==> src/rtl/md_issue_ctrl.sv <==
// Issue controller between EX and the HI/LO multiply-divide unit: decodes MD ops,
// pulses start/write controls and self-times each multiply/divide. Optional macro: MD_DIV0_SKIP_EN.
module md_issue_ctrl #(
  parameter int MULT_LAT = 5,
  parameter int DIV_LAT  = 10,
  parameter int DW       = 32
) (
  input  logic          clk,
  input  logic          reset,
  input  logic          req_valid,
  input  logic [3:0]    req_op,
  input  logic [DW-1:0] rs_val,
  input  logic [DW-1:0] rt_val,
  input  logic          flush,
  output logic          stall,
  output logic          md_start,
  output logic          md_op,
  output logic          md_sign,
  output logic          md_we,
  output logic          md_write_sel,
  output logic [DW-1:0] md_a,
  output logic [DW-1:0] md_b,
  output logic [1:0]    mf_sel,
  output logic          busy_dbg
);

  typedef enum logic [1:0] {
    IDLE  = 2'd0,
    ISSUE = 2'd1,
    BUSY  = 2'd2
  } state_t;

  localparam logic [3:0] OP_MULT  = 4'd1;
  localparam logic [3:0] OP_MULTU = 4'd2;
  localparam logic [3:0] OP_DIV   = 4'd3;
  localparam logic [3:0] OP_DIVU  = 4'd4;
  localparam logic [3:0] OP_MTHI  = 4'd5;
  localparam logic [3:0] OP_MTLO  = 4'd6;
  localparam logic [3:0] OP_MFHI  = 4'd7;
  localparam logic [3:0] OP_MFLO  = 4'd8;

  state_t          state_q, state_d;
  logic [3:0]      cnt_q, cnt_d;
  logic            md_start_q, md_start_d;
  logic            md_op_q, md_op_d;
  logic            md_sign_q, md_sign_d;
  logic            md_we_q, md_we_d;
  logic            md_write_sel_q, md_write_sel_d;
  logic [DW-1:0]   md_a_q, md_a_d;
  logic [DW-1:0]   md_b_q, md_b_d;

  logic is_start, is_write, is_read, is_md, is_div;
  logic accept, start_acc, write_acc, div0_skip;

  assign is_start = (req_op >= OP_MULT) && (req_op <= OP_DIVU);
  assign is_write = (req_op == OP_MTHI) || (req_op == OP_MTLO);
  assign is_read  = (req_op == OP_MFHI) || (req_op == OP_MFLO);
  assign is_md    = is_start | is_write | is_read;
  assign is_div   = (req_op == OP_DIV) || (req_op == OP_DIVU);

  assign stall  = req_valid & is_md & (state_q != IDLE);
  assign accept = req_valid & ~stall & ~flush & (is_start | is_write);

`ifdef MD_DIV0_SKIP_EN
  // A zero divisor is swallowed: HI/LO stay as they are and nothing is timed.
  assign div0_skip = is_div & (rt_val == '0);
`else
  assign div0_skip = 1'b0;
`endif

  assign start_acc = accept & is_start & ~div0_skip;
  assign write_acc = accept & is_write;

  always_ff @(posedge clk or negedge reset) begin
    if (!reset) begin
      state_q        <= IDLE;
      cnt_q          <= '0;
      md_start_q     <= 1'b0;
      md_op_q        <= 1'b0;
      md_sign_q      <= 1'b0;
      md_we_q        <= 1'b0;
      md_write_sel_q <= 1'b0;
      md_a_q         <= '0;
      md_b_q         <= '0;
    end else begin
      state_q        <= state_d;
      cnt_q          <= cnt_d;
      md_start_q     <= md_start_d;
      md_op_q        <= md_op_d;
      md_sign_q      <= md_sign_d;
      md_we_q        <= md_we_d;
      md_write_sel_q <= md_write_sel_d;
      md_a_q         <= md_a_d;
      md_b_q         <= md_b_d;
    end
  end

  // ISSUE holds the count; BUSY then runs LAT cycles, giving LAT+1 stall cycles in total.
  always_comb begin
    state_d = state_q;
    cnt_d   = cnt_q;
    unique case (state_q)
      IDLE: begin
        if (start_acc) begin
          state_d = ISSUE;
          cnt_d   = is_div ? 4'(DIV_LAT) : 4'(MULT_LAT);
        end
      end
      ISSUE: state_d = BUSY;
      BUSY: begin
        cnt_d = cnt_q - 4'd1;
        if (cnt_q == 4'd1) begin
          state_d = IDLE;
        end
      end
      default: begin
        state_d = IDLE;
        cnt_d   = '0;
      end
    endcase
  end

  always_comb begin
    md_start_d     = start_acc;
    md_we_d        = write_acc;
    md_op_d        = md_op_q;
    md_sign_d      = md_sign_q;
    md_write_sel_d = md_write_sel_q;
    md_a_d         = md_a_q;
    md_b_d         = md_b_q;
    if (start_acc) begin
      md_op_d   = is_div;
      md_sign_d = (req_op == OP_MULT) || (req_op == OP_DIV);
      md_a_d    = rs_val;
      md_b_d    = rt_val;
    end
    if (write_acc) begin
      md_write_sel_d = (req_op == OP_MTLO);
      md_a_d         = rs_val;
    end
  end

  always_comb begin
    mf_sel = 2'b00;
    if (req_valid && !stall) begin
      if (req_op == OP_MFHI) begin
        mf_sel = 2'b01;
      end else if (req_op == OP_MFLO) begin
        mf_sel = 2'b10;
      end
    end
  end

  assign md_start     = md_start_q;
  assign md_op        = md_op_q;
  assign md_sign      = md_sign_q;
  assign md_we        = md_we_q;
  assign md_write_sel = md_write_sel_q;
  assign md_a         = md_a_q;
  assign md_b         = md_b_q;
  assign busy_dbg     = (state_q != IDLE);

`ifndef SYNTHESIS
  always @(posedge clk) begin
    lat_legal_a: assert (MULT_LAT >= 1 && MULT_LAT <= 15 && DIV_LAT >= 1 && DIV_LAT <= 15)
      else $error("md_issue_ctrl: latency parameter outside 1..15");
  end
`endif

endmodule

==> config.mk <==
export PLATFORM = asap7
export DESIGN_NAME = md_issue_ctrl
export DESIGN_NICKNAME = d
export VERILOG_FILES = /design/src/rtl/md_issue_ctrl.sv
export SDC_FILE = /design/constraint.sdc
export NUM_CORES = 1
export LEC_CHECK = 0
export BUFFER_PORTS_ARGS = -buffer_cell BUFx3_ASAP7_75t_R
export CORE_UTILIZATION = 45
export CORNER = BC
export CTS_BUF_LIST = BUFx4_ASAP7_75t_R BUFx8_ASAP7_75t_R
export DETAILED_ROUTE_END_ITERATION = 10
export PLACE_DENSITY = 0.86
export SETUP_SLACK_MARGIN = 30.0
export SYNTH_ARGS = -nofsm -noshare
export SYNTH_HDL_FRONTEND = slang
export SYNTH_SLANG_ARGS = --single-unit
==> constraint.sdc <==
# times in ps, capacitances in fF
create_clock -name clk -period 210 [get_ports clk]
set_input_delay 21 -clock clk [delete_from_list [all_inputs] [get_ports clk]]
set_output_delay 21 -clock clk [all_outputs]
set_load 1 [all_outputs]
==> qor.yml, run 1 <==
status: "finished, violations left"
violations: "negative hold slack"
whs_ps: -0.460
slew_viol_final: 0
final_cells: 769
drcViolationCount: 0
switching_power_uw: 621
cpLargestDelayFamily: "flip-flops"
drt_iter0_markers: 85
leakage_nw: 40.6
die_w_um: 12.7
synth_commonest_cells: "INVx1 (80), DFFASRHQNx1 (75), AND3x1 (35), OAI21x1 (35)"
slowest_stage: "DFFASRHQNx1"
gr-usage-all-layers_pct: 9.92
hpwl_um: 841
syn_area_um2: 51.6
ys_warn_count: 1
hold_path_class: "in -> async"
die_area_um2: 162
place_ws_ps: 21.7
combPwrFrac_pct: 40.4
max_slew.worst_pin.slew_ps: 77.0
wl_um: 1320
area_growth_pct: 53.8
path_class: "reg -> out"
critPathMaxFanout: 3
diodes: 0
finalHoldViolations: 1
placed_area_um2: 68.7
place_congestion: 0.561
clock_sinks: 75
start_kind: "flip-flop"
io_pins: 145
fillers: 491
power_density_mw_per_mm2: 24700
cts-htree-levels: 3
grt_start_max_net_pins: 36
grt_pass1_vias: 4245
fin_crit_sh_pct: 89.6
p_int_mw: 1.34
power_frac_seq_pct: 42.8
grt-ovfl-total: 0
setup_viol: 0
multiInputGateArea_um2: 17.6
slew_headroom_pct: 75.9
rr_worst_depth: 7
drv_cap: 0
clkPwrFrac_pct: 16.7
grt_pass1_wl_um: 2090
vias: 4539
finalInstanceArea_um2: 79.4
regArea_um2: 28.4
yosys.area.top_type_share_pct: 55.1
total_power_mw: 1.96
tns_ps: 0
dr.pass1.iters: 3
cts_buffers: 9
path_clk_slew_ps: 17
ys_top_cells_by_area: "DFFASRHQNx1 (55%), OAI21x1 (7.9%), INVx1 (6.8%)"
die_height_um: 12.7
worst-path-stages: 4
synthFlopType: "DFFASRHQNx1"
required_ps: 189
design.final.nets: 758
crit_chain: "BUFx3 -> AND4x1 -> AND4x1 -> BUFx3"
arrival_ps: 167
ir_drop_uv: 11900
path_buf_inv: 2
dp.cells: 636
yosysTopAreaCell: "DFFASRHQNx1"
cts_buffer_depth: 2
endpoint_kind: "primary output"
ys_seq_area_share_pct: 55.1
ant_nets: 0
r2r-start: "state_q[1]$_DFFE_PN0P_"
cpPeakStageDelay_ps: 45
drive_above_1_share_pct: 44.3
syn_inst: 352
ys_ff_latch: 75
regToRegSetupSlack_ps: 32
crit_path_end: "mf_sel[0]"
port_buffers: 144
cts_tree: "built"
wl_per_cell_um: 1.71
syn_area_per_cell_um2: 0.147
crit_start: "state_q[0]$_DFFE_PN0P_"
fin_crit_ps: 188
coreArea_um2: 112
initial_utilization_pct: 46.1
post-route-worst-setup-slack_ps: 21.8
synthArstFlopShare_pct: 100
r2r-end: "cnt_q[3]$_DFFE_PN0P_"
clock_skew_ps: 2.69
via_per_inst: 5.90
synth.most_common_cell: "INVx1"
synth.distinct_cells: 31
post-route-util_pct: 70.9
rows: 39
p_sw_share_pct: 31.7
clk_latency_ps: 47
fmax_mhz: 5310
rsz0062_at_grt: "true"
ctsRootBufferMaster: "BUFx4"
-- power groups by stage --
stage          combinational, mW  sequential, mW  clock, mW
5_1_grt                    0.829           0.848      0.348
3_5_place_dp               0.727           0.851          0
3_3_place_gp               0.716           0.848          0
2_1_floorplan              0.381           0.836          0
4_1_cts                    0.779           0.838      0.331
6_report                   0.791           0.839      0.328
-- layout make-up --
class	instances	share of cell area, %
flip-flops and latches	75	35.8
repair buffers	270	28.7
multi-input cells	174	22.1
inverters	81	4.50
tie cells	75	4.13
well taps	78	2.86
clock buffers	13	1.67
clock inverters	3	0.220
-- what timing repair did --
item                                    CTS  global route
hold buffers                            105             0
setup buffers                             7             4
endpoints found under the setup margin   22            52
gates cloned                              0             1
pin swaps                                 1             0
hold endpoints to repair                108             0
resized for setup                         2             5
-- worst reg2reg max path: stages (launching register included) --
cell and delay, ps:
DFFASRHQNx1 45, BUFx3 16, AND5x2 31, BUFx6f 15, NAND2x2 14, BUFx3 20, NOR2x1 9, OR2x2 17
-- cell usage in the layout (no fill, tap or decap), types with 3 or more instances in the layout --
master	n
AND3x1	35
INVx2	3
INVx1	80
OAI21x1	35
AND2x2	5
NAND2x1	34
BUFx2	105
AND4x1	4
BUFx6f	5
TIEHIx1	75
NOR2x1	3
XNOR2x2	5
AO21x1	34
BUFx3	156
DFFASRHQNx1	75
BUFx4	14
-- sequential cells by signal, indices dropped and copies added (netlist names) --
signal	cells
md_a	32
md_b	32
cnt_q	4
state_q	2
md_op	1
md_sign	1
md_start	1
md_we	1
md_write_sel	1
-- cell families (layout without fill, tap and decap cells) --
| family | count (synthesis) | in the layout | share of synthesized area (%) |
|---|---|---|---|
| AOI/OAI and AO/OA | 78 | 78 | 16.0 |
| xor gates and xnor gates | 5 | 5 | 1.55 |
| buffers and inverters | 102 | 367 | 11.0 |
| DFF | 75 | 75 | 55.1 |
| other | 1 | 75 | 0.0847 |
| and+or+nand+nor | 91 | 91 | 16.4 |
-- how the worst min path moves through the flow --
| stage | startpoint | end | slack, ps | cells after the start |
|---|---|---|---|---|
| 3_5_place_dp | rs_val[22] | md_a[22]$_DFFE_PN0P_ | 36 | 3 |
| 2_1_floorplan | reset | cnt_q[0]$_DFFE_PN0P_ | 4 | 0 |
| 3_3_place_gp | reset | md_a[31]$_DFFE_PN0P_ | 35 | 1 |
| 4_1_cts | reset | md_a[0]$_DFFE_PN0P_ | 2 | 3 |
| 6_report | reset | md_a[0]$_DFFE_PN0P_ | -0.5 | 3 |
| 5_1_grt | reset | md_a[0]$_DFFE_PN0P_ | 0.7 | 3 |
-- layer usage --
metal	GRT usage (%)	up-vias	wire length, µm
M7	0	-	0
M6	0	0	0
M5	3.68	2	70
M4	4.10	78	161
M3	19.3	371	638
M2	22.1	2395	448
M1	-	1693	-
Note: power is estimated with default switching activity, not from simulation.
==> run 2: changes to the inputs <==
==> constraint.sdc (replaced) <==
# times in ps, capacitances in fF
create_clock -name clk -period 220 [get_ports clk]
set_input_delay 22 -clock clk [delete_from_list [all_inputs] [get_ports clk]]
set_output_delay 22 -clock clk [all_outputs]
set_load 1 [all_outputs]
==> run 2 against run 1 <==
Against the previous run: the run now ends clean; sequential power is 4.6% lower; design area is 1.1% lower; power is 3.6% lower; core utilization is 0.79 points lower; die area stayed put; clock-buffer cell count is 1 lower; clock power is 4% higher; register-to-register slack worse by 3 ps; cell count is 1.2% lower; sequential share of layout area is 0.41 points higher; largest power group unchanged.
==> qor.yml, run 2 (same netlist as run 1, synthesis figures left out) <==
max_slew.worst_pin.slew_ps: 120  # was 77.0 ps
placed_area_um2: 68.6  # was 68.7 µm²
diodes: 0  # unchanged
place_congestion: 0.550  # was 0.561
crit_chain: "BUFx3 -> AND5x2 -> AND2x2 -> BUFx12f -> NAND2x1 -> OAI21x1"  # was BUFx3 -> AND4x1 -> AND4x1 -> BUFx3
die_w_um: 12.7  # unchanged
grt-ovfl-total: 0  # unchanged
final_cell_mix: "BUFx3 (154), BUFx2 (104), INVx1 (80)"  # was BUFx3 (156), BUFx2 (105), INVx1 (80)
wl_um: 1270  # was 1320 µm
cts_tree: "built"  # unchanged
critPathMaxFanout: 32  # was 3
status: "finished, final reports clean"  # was finished, violations left
fillers: 494  # was 491
via_per_inst: 5.86  # was 5.90
finalHoldViolations: 0  # was 1
hold_path_class: "in -> reg"  # was in -> async
slew_headroom_pct: 62.5  # was 75.9%
ctsRootBufferMaster: "BUFx4"  # unchanged
combPwrFrac_pct: 39.5  # was 40.4%
switching_power_uw: 595  # was 621 µW
p_sw_share_pct: 31.5  # was 31.7%
io_pins: 145  # unchanged
hpwl_um: 861  # was 841 µm
slowest_stage: "DFFASRHQNx1"  # unchanged
ant_nets: 0  # unchanged
dr.pass1.iters: 3  # unchanged
clkPwrFrac_pct: 18.1  # was 16.7%
die_area_um2: 162  # unchanged
path_clk_slew_ps: 18  # was 17 ps
clock_sinks: 75  # unchanged
arrival_ps: 223  # was 167 ps
cts-htree-levels: 3  # unchanged
grt_start_max_net_pins: 47  # was 36
leakage_nw: 39.3  # was 40.6 nW
vias: 4452  # was 4539
port_buffers: 144  # unchanged
endpoint_kind: "flip-flop"  # was primary output
path_class: "reg -> reg"  # was reg -> out
power_density_mw_per_mm2: 24000  # was 24700 mW/mm²
hp-start: "req_op[2]"
clock_skew_ps: 2.88  # was 2.69 ps
power_frac_seq_pct: 42.4  # was 42.8%
die_height_um: 12.7  # unchanged
fin_crit_sh_pct: 86.9
finalInstanceArea_um2: 78.5  # was 79.4 µm²
fmax_mhz: 5230
p_int_mw: 1.29  # was 1.34 mW
ir_drop_uv: 10900  # was 11900 µV
crit_start: "state_q[1]$_DFFE_PN0P_"  # was state_q[0]$_DFFE_PN0P_
drive_above_1_share_pct: 43.5  # was 44.3%
wl_m3_um: 616  # was 638 µm
grt_pass1_vias: 4364  # was 4245
slew_viol_final: 0  # unchanged
tns_ps: 0  # unchanged
gr-usage-all-layers_pct: 9.71  # was 9.92%
dr_wl_m4_um: 142  # was 161 µm
rsz0062_at_grt: "true"  # unchanged
clk_latency_ps: 47  # about the same
drt_iter0_markers: 59  # was 85
wl_per_cell_um: 1.66  # was 1.71 µm
area_growth_pct: 52.0  # was 53.8%
cts_buffers: 9  # unchanged
design.final.nets: 749  # was 758
start_kind: "flip-flop"  # unchanged
r2r-start: "state_q[1]$_DFFE_PN0P_"  # unchanged
final_common_cell: "BUFx3"  # unchanged
drv_cap: 0  # unchanged
total_power_mw: 1.89  # was 1.96 mW
coreArea_um2: 112  # unchanged
whs_ps: 3.09  # was -0.460 ps
initial_utilization_pct: 46.1  # unchanged
grt_pass1_wl_um: 2050  # was 2090 µm
m2_length_um: 430  # was 448 µm
cpPeakStageDelay_ps: 44  # was 45 ps
fin_crit_ps: 191
required_ps: 251  # was 189 ps
post-route-util_pct: 70.1  # was 70.9%
drcViolationCount: 0  # unchanged
cts_buffer_depth: 2  # unchanged
top_layer: "M5"
setup_viol: 0  # unchanged
rows: 39  # unchanged
==> run 2: changes by cell type in the layout (fill, tap and decap cells not counted), moves of 2 or more <==
cell / delta
BUFx3: -2
BUFx4: -5
BUFx6f: -4
BUFx8: +3
==> run 2: per-layer routing <==
layer,GRT usage (%),vias up
M1,-,1675
M2,20.2,2355
M3,19.5,344
M4,3.69,78
M5,4.49,0
M6,0,0
M7,0,-
==> run 2: final cells by class <==
class	instances	area (µm²)	share of cell area (%)
Inverter	81	3.57	4.55
Clock buffer	12	1.44	1.84
Multi-Input combinational cell	174	17.5	22.3
Tie cell	75	3.28	4.18
Tap cell	78	2.27	2.90
Sequential cell	75	28.4	36.2
Clock inverter	4	0.277	0.353
Timing Repair Buffer	261	21.7	27.7
==> run 2: final timing paths <==
path,to,cells after the start,slack (ps)
setup / recovery,md_a[23]$_DFFE_PN0P_,6,29
hold / removal,md_sign$_DFFE_PN0P_,3,3
setup reg to reg,md_a[23]$_DFFE_PN0P_,6,29
hold reg to reg,md_a[7]$_DFFE_PN0P_,1,38
max in group asynchronous,md_b[27]$_DFFE_PN0P_,4,142
min in group asynchronous,md_a[30]$_DFFE_PN0P_,3,6
==> run 2: critical path: cells and delay by family, from the launching register on <==
kind | cells | cell delay, ps
buffers and inverters | 2 | 39
DFF | 1 | 44
AOI/OAI and AO/OA | 1 | 7
and+or+nand+nor | 3 | 72
==> run 2: power groups by stage <==
| stage | registers [mW] | clock network (mW) | logic (mW) |
|---|---|---|---|
| 2_1_floorplan | 0.798 | 0 | 0.363 |
| 3_3_place_gp | 0.809 | 0 | 0.683 |
| 3_5_place_dp | 0.813 | 0 | 0.693 |
| 4_1_cts | 0.801 | 0.347 | 0.741 |
| 5_1_grt | 0.810 | 0.361 | 0.782 |
| 6_report | 0.800 | 0.342 | 0.745 |
==> run 2: stage by stage <==
step	worst slack [ps]	cells
after floorplan	45.9	426
after global placement	40.5	636
after detailed placement	36.8	636
after CTS	31.3	758
after global routing	26.5	760
final	28.7	760
==> run 2: what timing repair did <==
item	4_1_cts	5_1_grt
hold buffers	102	2
resized for setup	0	4
endpoints found under the setup margin	1	24
setup buffers	4	0
hold endpoints to repair	111	6
==> run 3: changes to the inputs <==
==> constraint.sdc (replaced) <==
# times in ps, capacitances in fF
create_clock -name clk -period 190 [get_ports clk]
set_input_delay 19 -clock clk [delete_from_list [all_inputs] [get_ports clk]]
set_output_delay 19 -clock clk [all_outputs]
set_load 1 [all_outputs]
==> run 3 against run 2 <==
Against the previous run: wire length rose by 22%; cell count rose by 5.0%; clock skew rose by 0.54 ps; non-clock buffer count rose by 35; power rose by 22%.
==> qor.yml, run 3 (same netlist as run 1, synthesis figures left out) <==
fmax_mhz: 5300
clock_sinks: 75  # unchanged
fin_crit_ps: 189
place_congestion: 0.567  # was 0.550
fin_crit_sh_pct: 99.4
critPathMaxFanout: 4  # was 32
drcViolationCount: 0  # unchanged
placed_area_um2: 69.1  # was 68.6 µm²
crit_path_end: "mf_sel[0]"  # was md_a[23]$_DFFE_PN0P_
slew_viol_final: 0  # unchanged
regToRegSetupSlack_ps: 8  # was 29 ps
status: "finished, final reports clean"  # unchanged
die_area_um2: 162  # unchanged
clk_latency_ps: 47  # about the same
diodes: 0  # unchanged
initial_utilization_pct: 46.1  # unchanged
clock_skew_ps: 3.42  # was 2.88 ps
ant_nets: 0  # unchanged
arrival_ps: 170  # was 223 ps
cts_buffer_depth: 2  # unchanged
wl_per_cell_um: 1.93  # was 1.66 µm
finalHoldViolations: 0  # unchanged
grt_pass1_vias: 4615  # was 4364
leakage_nw: 50.5  # was 39.3 nW
r2r-end: "md_a[15]$_DFFE_PN0P_"  # was md_a[23]$_DFFE_PN0P_
final_cells: 798  # was 760
hold_path_class: "in -> reg"  # unchanged
wl_um: 1540  # was 1270 µm
port_buffers: 144  # unchanged
rr_worst_depth: 7  # was 6
via_per_inst: 6.01  # was 5.86
rows: 39  # unchanged
finalInstanceArea_um2: 87.1  # was 78.5 µm²
area_growth_pct: 68.7  # was 52.0%
vias: 4798  # was 4452
final_cell_mix: "BUFx3 (156), BUFx2 (107), INVx1 (79)"  # was BUFx3 (154), BUFx2 (104), INVx1 (80)
tns_ps: 0  # unchanged
endpoint_kind: "primary output"  # was flip-flop
cts_buffers: 9  # unchanged
ctsRootBufferMaster: "BUFx4"  # unchanged
r2r-start: "state_q[0]$_DFFE_PN0P_"  # was state_q[1]$_DFFE_PN0P_
rsz0062_at_grt: "true"  # unchanged
cts_tree: "built"  # unchanged
power_density_mw_per_mm2: 26500  # was 24000 mW/mm²
die_w_um: 12.7  # unchanged
grt_pass1_wl_um: 2380  # was 2050 µm
max_slew.worst_pin.slew_ps: 87.8  # was 120 ps
path_class: "reg -> out"  # was reg -> reg
grt-ovfl-total: 0  # unchanged
total_power_mw: 2.31  # was 1.89 mW
required_ps: 171  # was 251 ps
whs_ps: 3.27  # was 3.09 ps
start_kind: "flip-flop"  # unchanged
gr-usage-all-layers_pct: 11.5  # was 9.71%
drt_iter0_markers: 91  # was 59
dp.cells: 639  # was 636
crit_start: "state_q[1]$_DFFE_PN0P_"  # unchanged
die_height_um: 12.7  # unchanged
path_clk_slew_ps: 17  # was 18 ps
setup_viol: 0  # unchanged
final_common_cell: "BUFx3"  # unchanged
drive_above_1_share_pct: 51.2  # was 43.5%
io_pins: 145  # unchanged
ir_drop_uv: 12500  # was 10900 µV
slew_headroom_pct: 72.6  # was 62.5%
drv_cap: 0  # unchanged
cts-htree-levels: 3  # unchanged
coreArea_um2: 112  # unchanged
grt_start_max_net_pins: 33  # was 47
hpwl_um: 872  # was 861 µm
design.final.nets: 787  # was 749
dr.pass1.iters: 4  # was 3
run 3: cell types whose count changed in the layout (fill, tap and decap cells not counted), sizes merged:
cell   delta
AND2      +1
BUF      +38
INV       -3
NAND2     +2
run 3: what timing repair did:
| item | 4_1_cts | 5_1_grt |
|---|---|---|
| resized for setup | 61 | 35 |
| hold buffers | 107 | 0 |
| endpoints found under the hold margin | 107 | 0 |
| gates cloned | 13 | 5 |
| pin swaps | 32 | 46 |
| setup buffers | 16 | 2 |
| endpoints found under the setup margin | 65 | 77 |
run 3: power by group:
group	total (mW)	switching [mW]	internal, mW	leakage, nW
clock	0.422	0.199	0.223	1.42
sequential	0.930	0.125	0.805	8.50
combinational	0.954	0.404	0.550	40.6
run 3: worst max-delay path, stage by stage (launching register included):
cell and delay, ps:
DFFASRHQNx1 45, BUFx3 19, AND4x1 22, AND4x1 23, BUFx3 13
run 3: through the flow:
stage          worst slack [ps]  util [%]
2_1_floorplan              19.9         -
3_3_place_gp               21.1      61.7
3_5_place_dp               17.9      61.7
4_1_cts                    2.25      75.6
5_1_grt                   -3.11      77.8
6_report                   1.18      77.8
run 3: final cells by class:
class	instances	area [µm²]
clock buffer	15	1.75
clock inverter	1	0.0729
fill	446	24.9
inverter	81	3.59
multi-input combinational	177	20.0
sequential	75	28.4
tap	78	2.27
tie	75	3.28
timing repair buffer	296	27.7
run 3: worst min-delay path by stage:
stage,start,endpoint,slack [ps],cells past startpoint
final,req_op[1],md_write_sel$_DFFE_PN0P_,3,3
after global routing,req_op[1],md_write_sel$_DFFE_PN0P_,1,3
after CTS,req_op[1],md_write_sel$_DFFE_PN0P_,1,3
after detailed placement,rs_val[19],md_a[19]$_DFFE_PN0P_,34,3
after global placement,rs_val[0],md_a[0]$_DFFE_PN0P_,33,3
after floorplan,reset,cnt_q[0]$_DFFE_PN0P_,2,0
run 3: routing by layer:
layer	part of all wire [%]	up-vias	global-route usage, %	routed length [µm]
M7	0	-	0	0
M6	0	2	0	0
M5	4.9	2	4.24	75
M4	11	85	3.56	173
M3	51	402	24.0	790
M2	33	2553	24.6	501
M1	-	1754	-	-
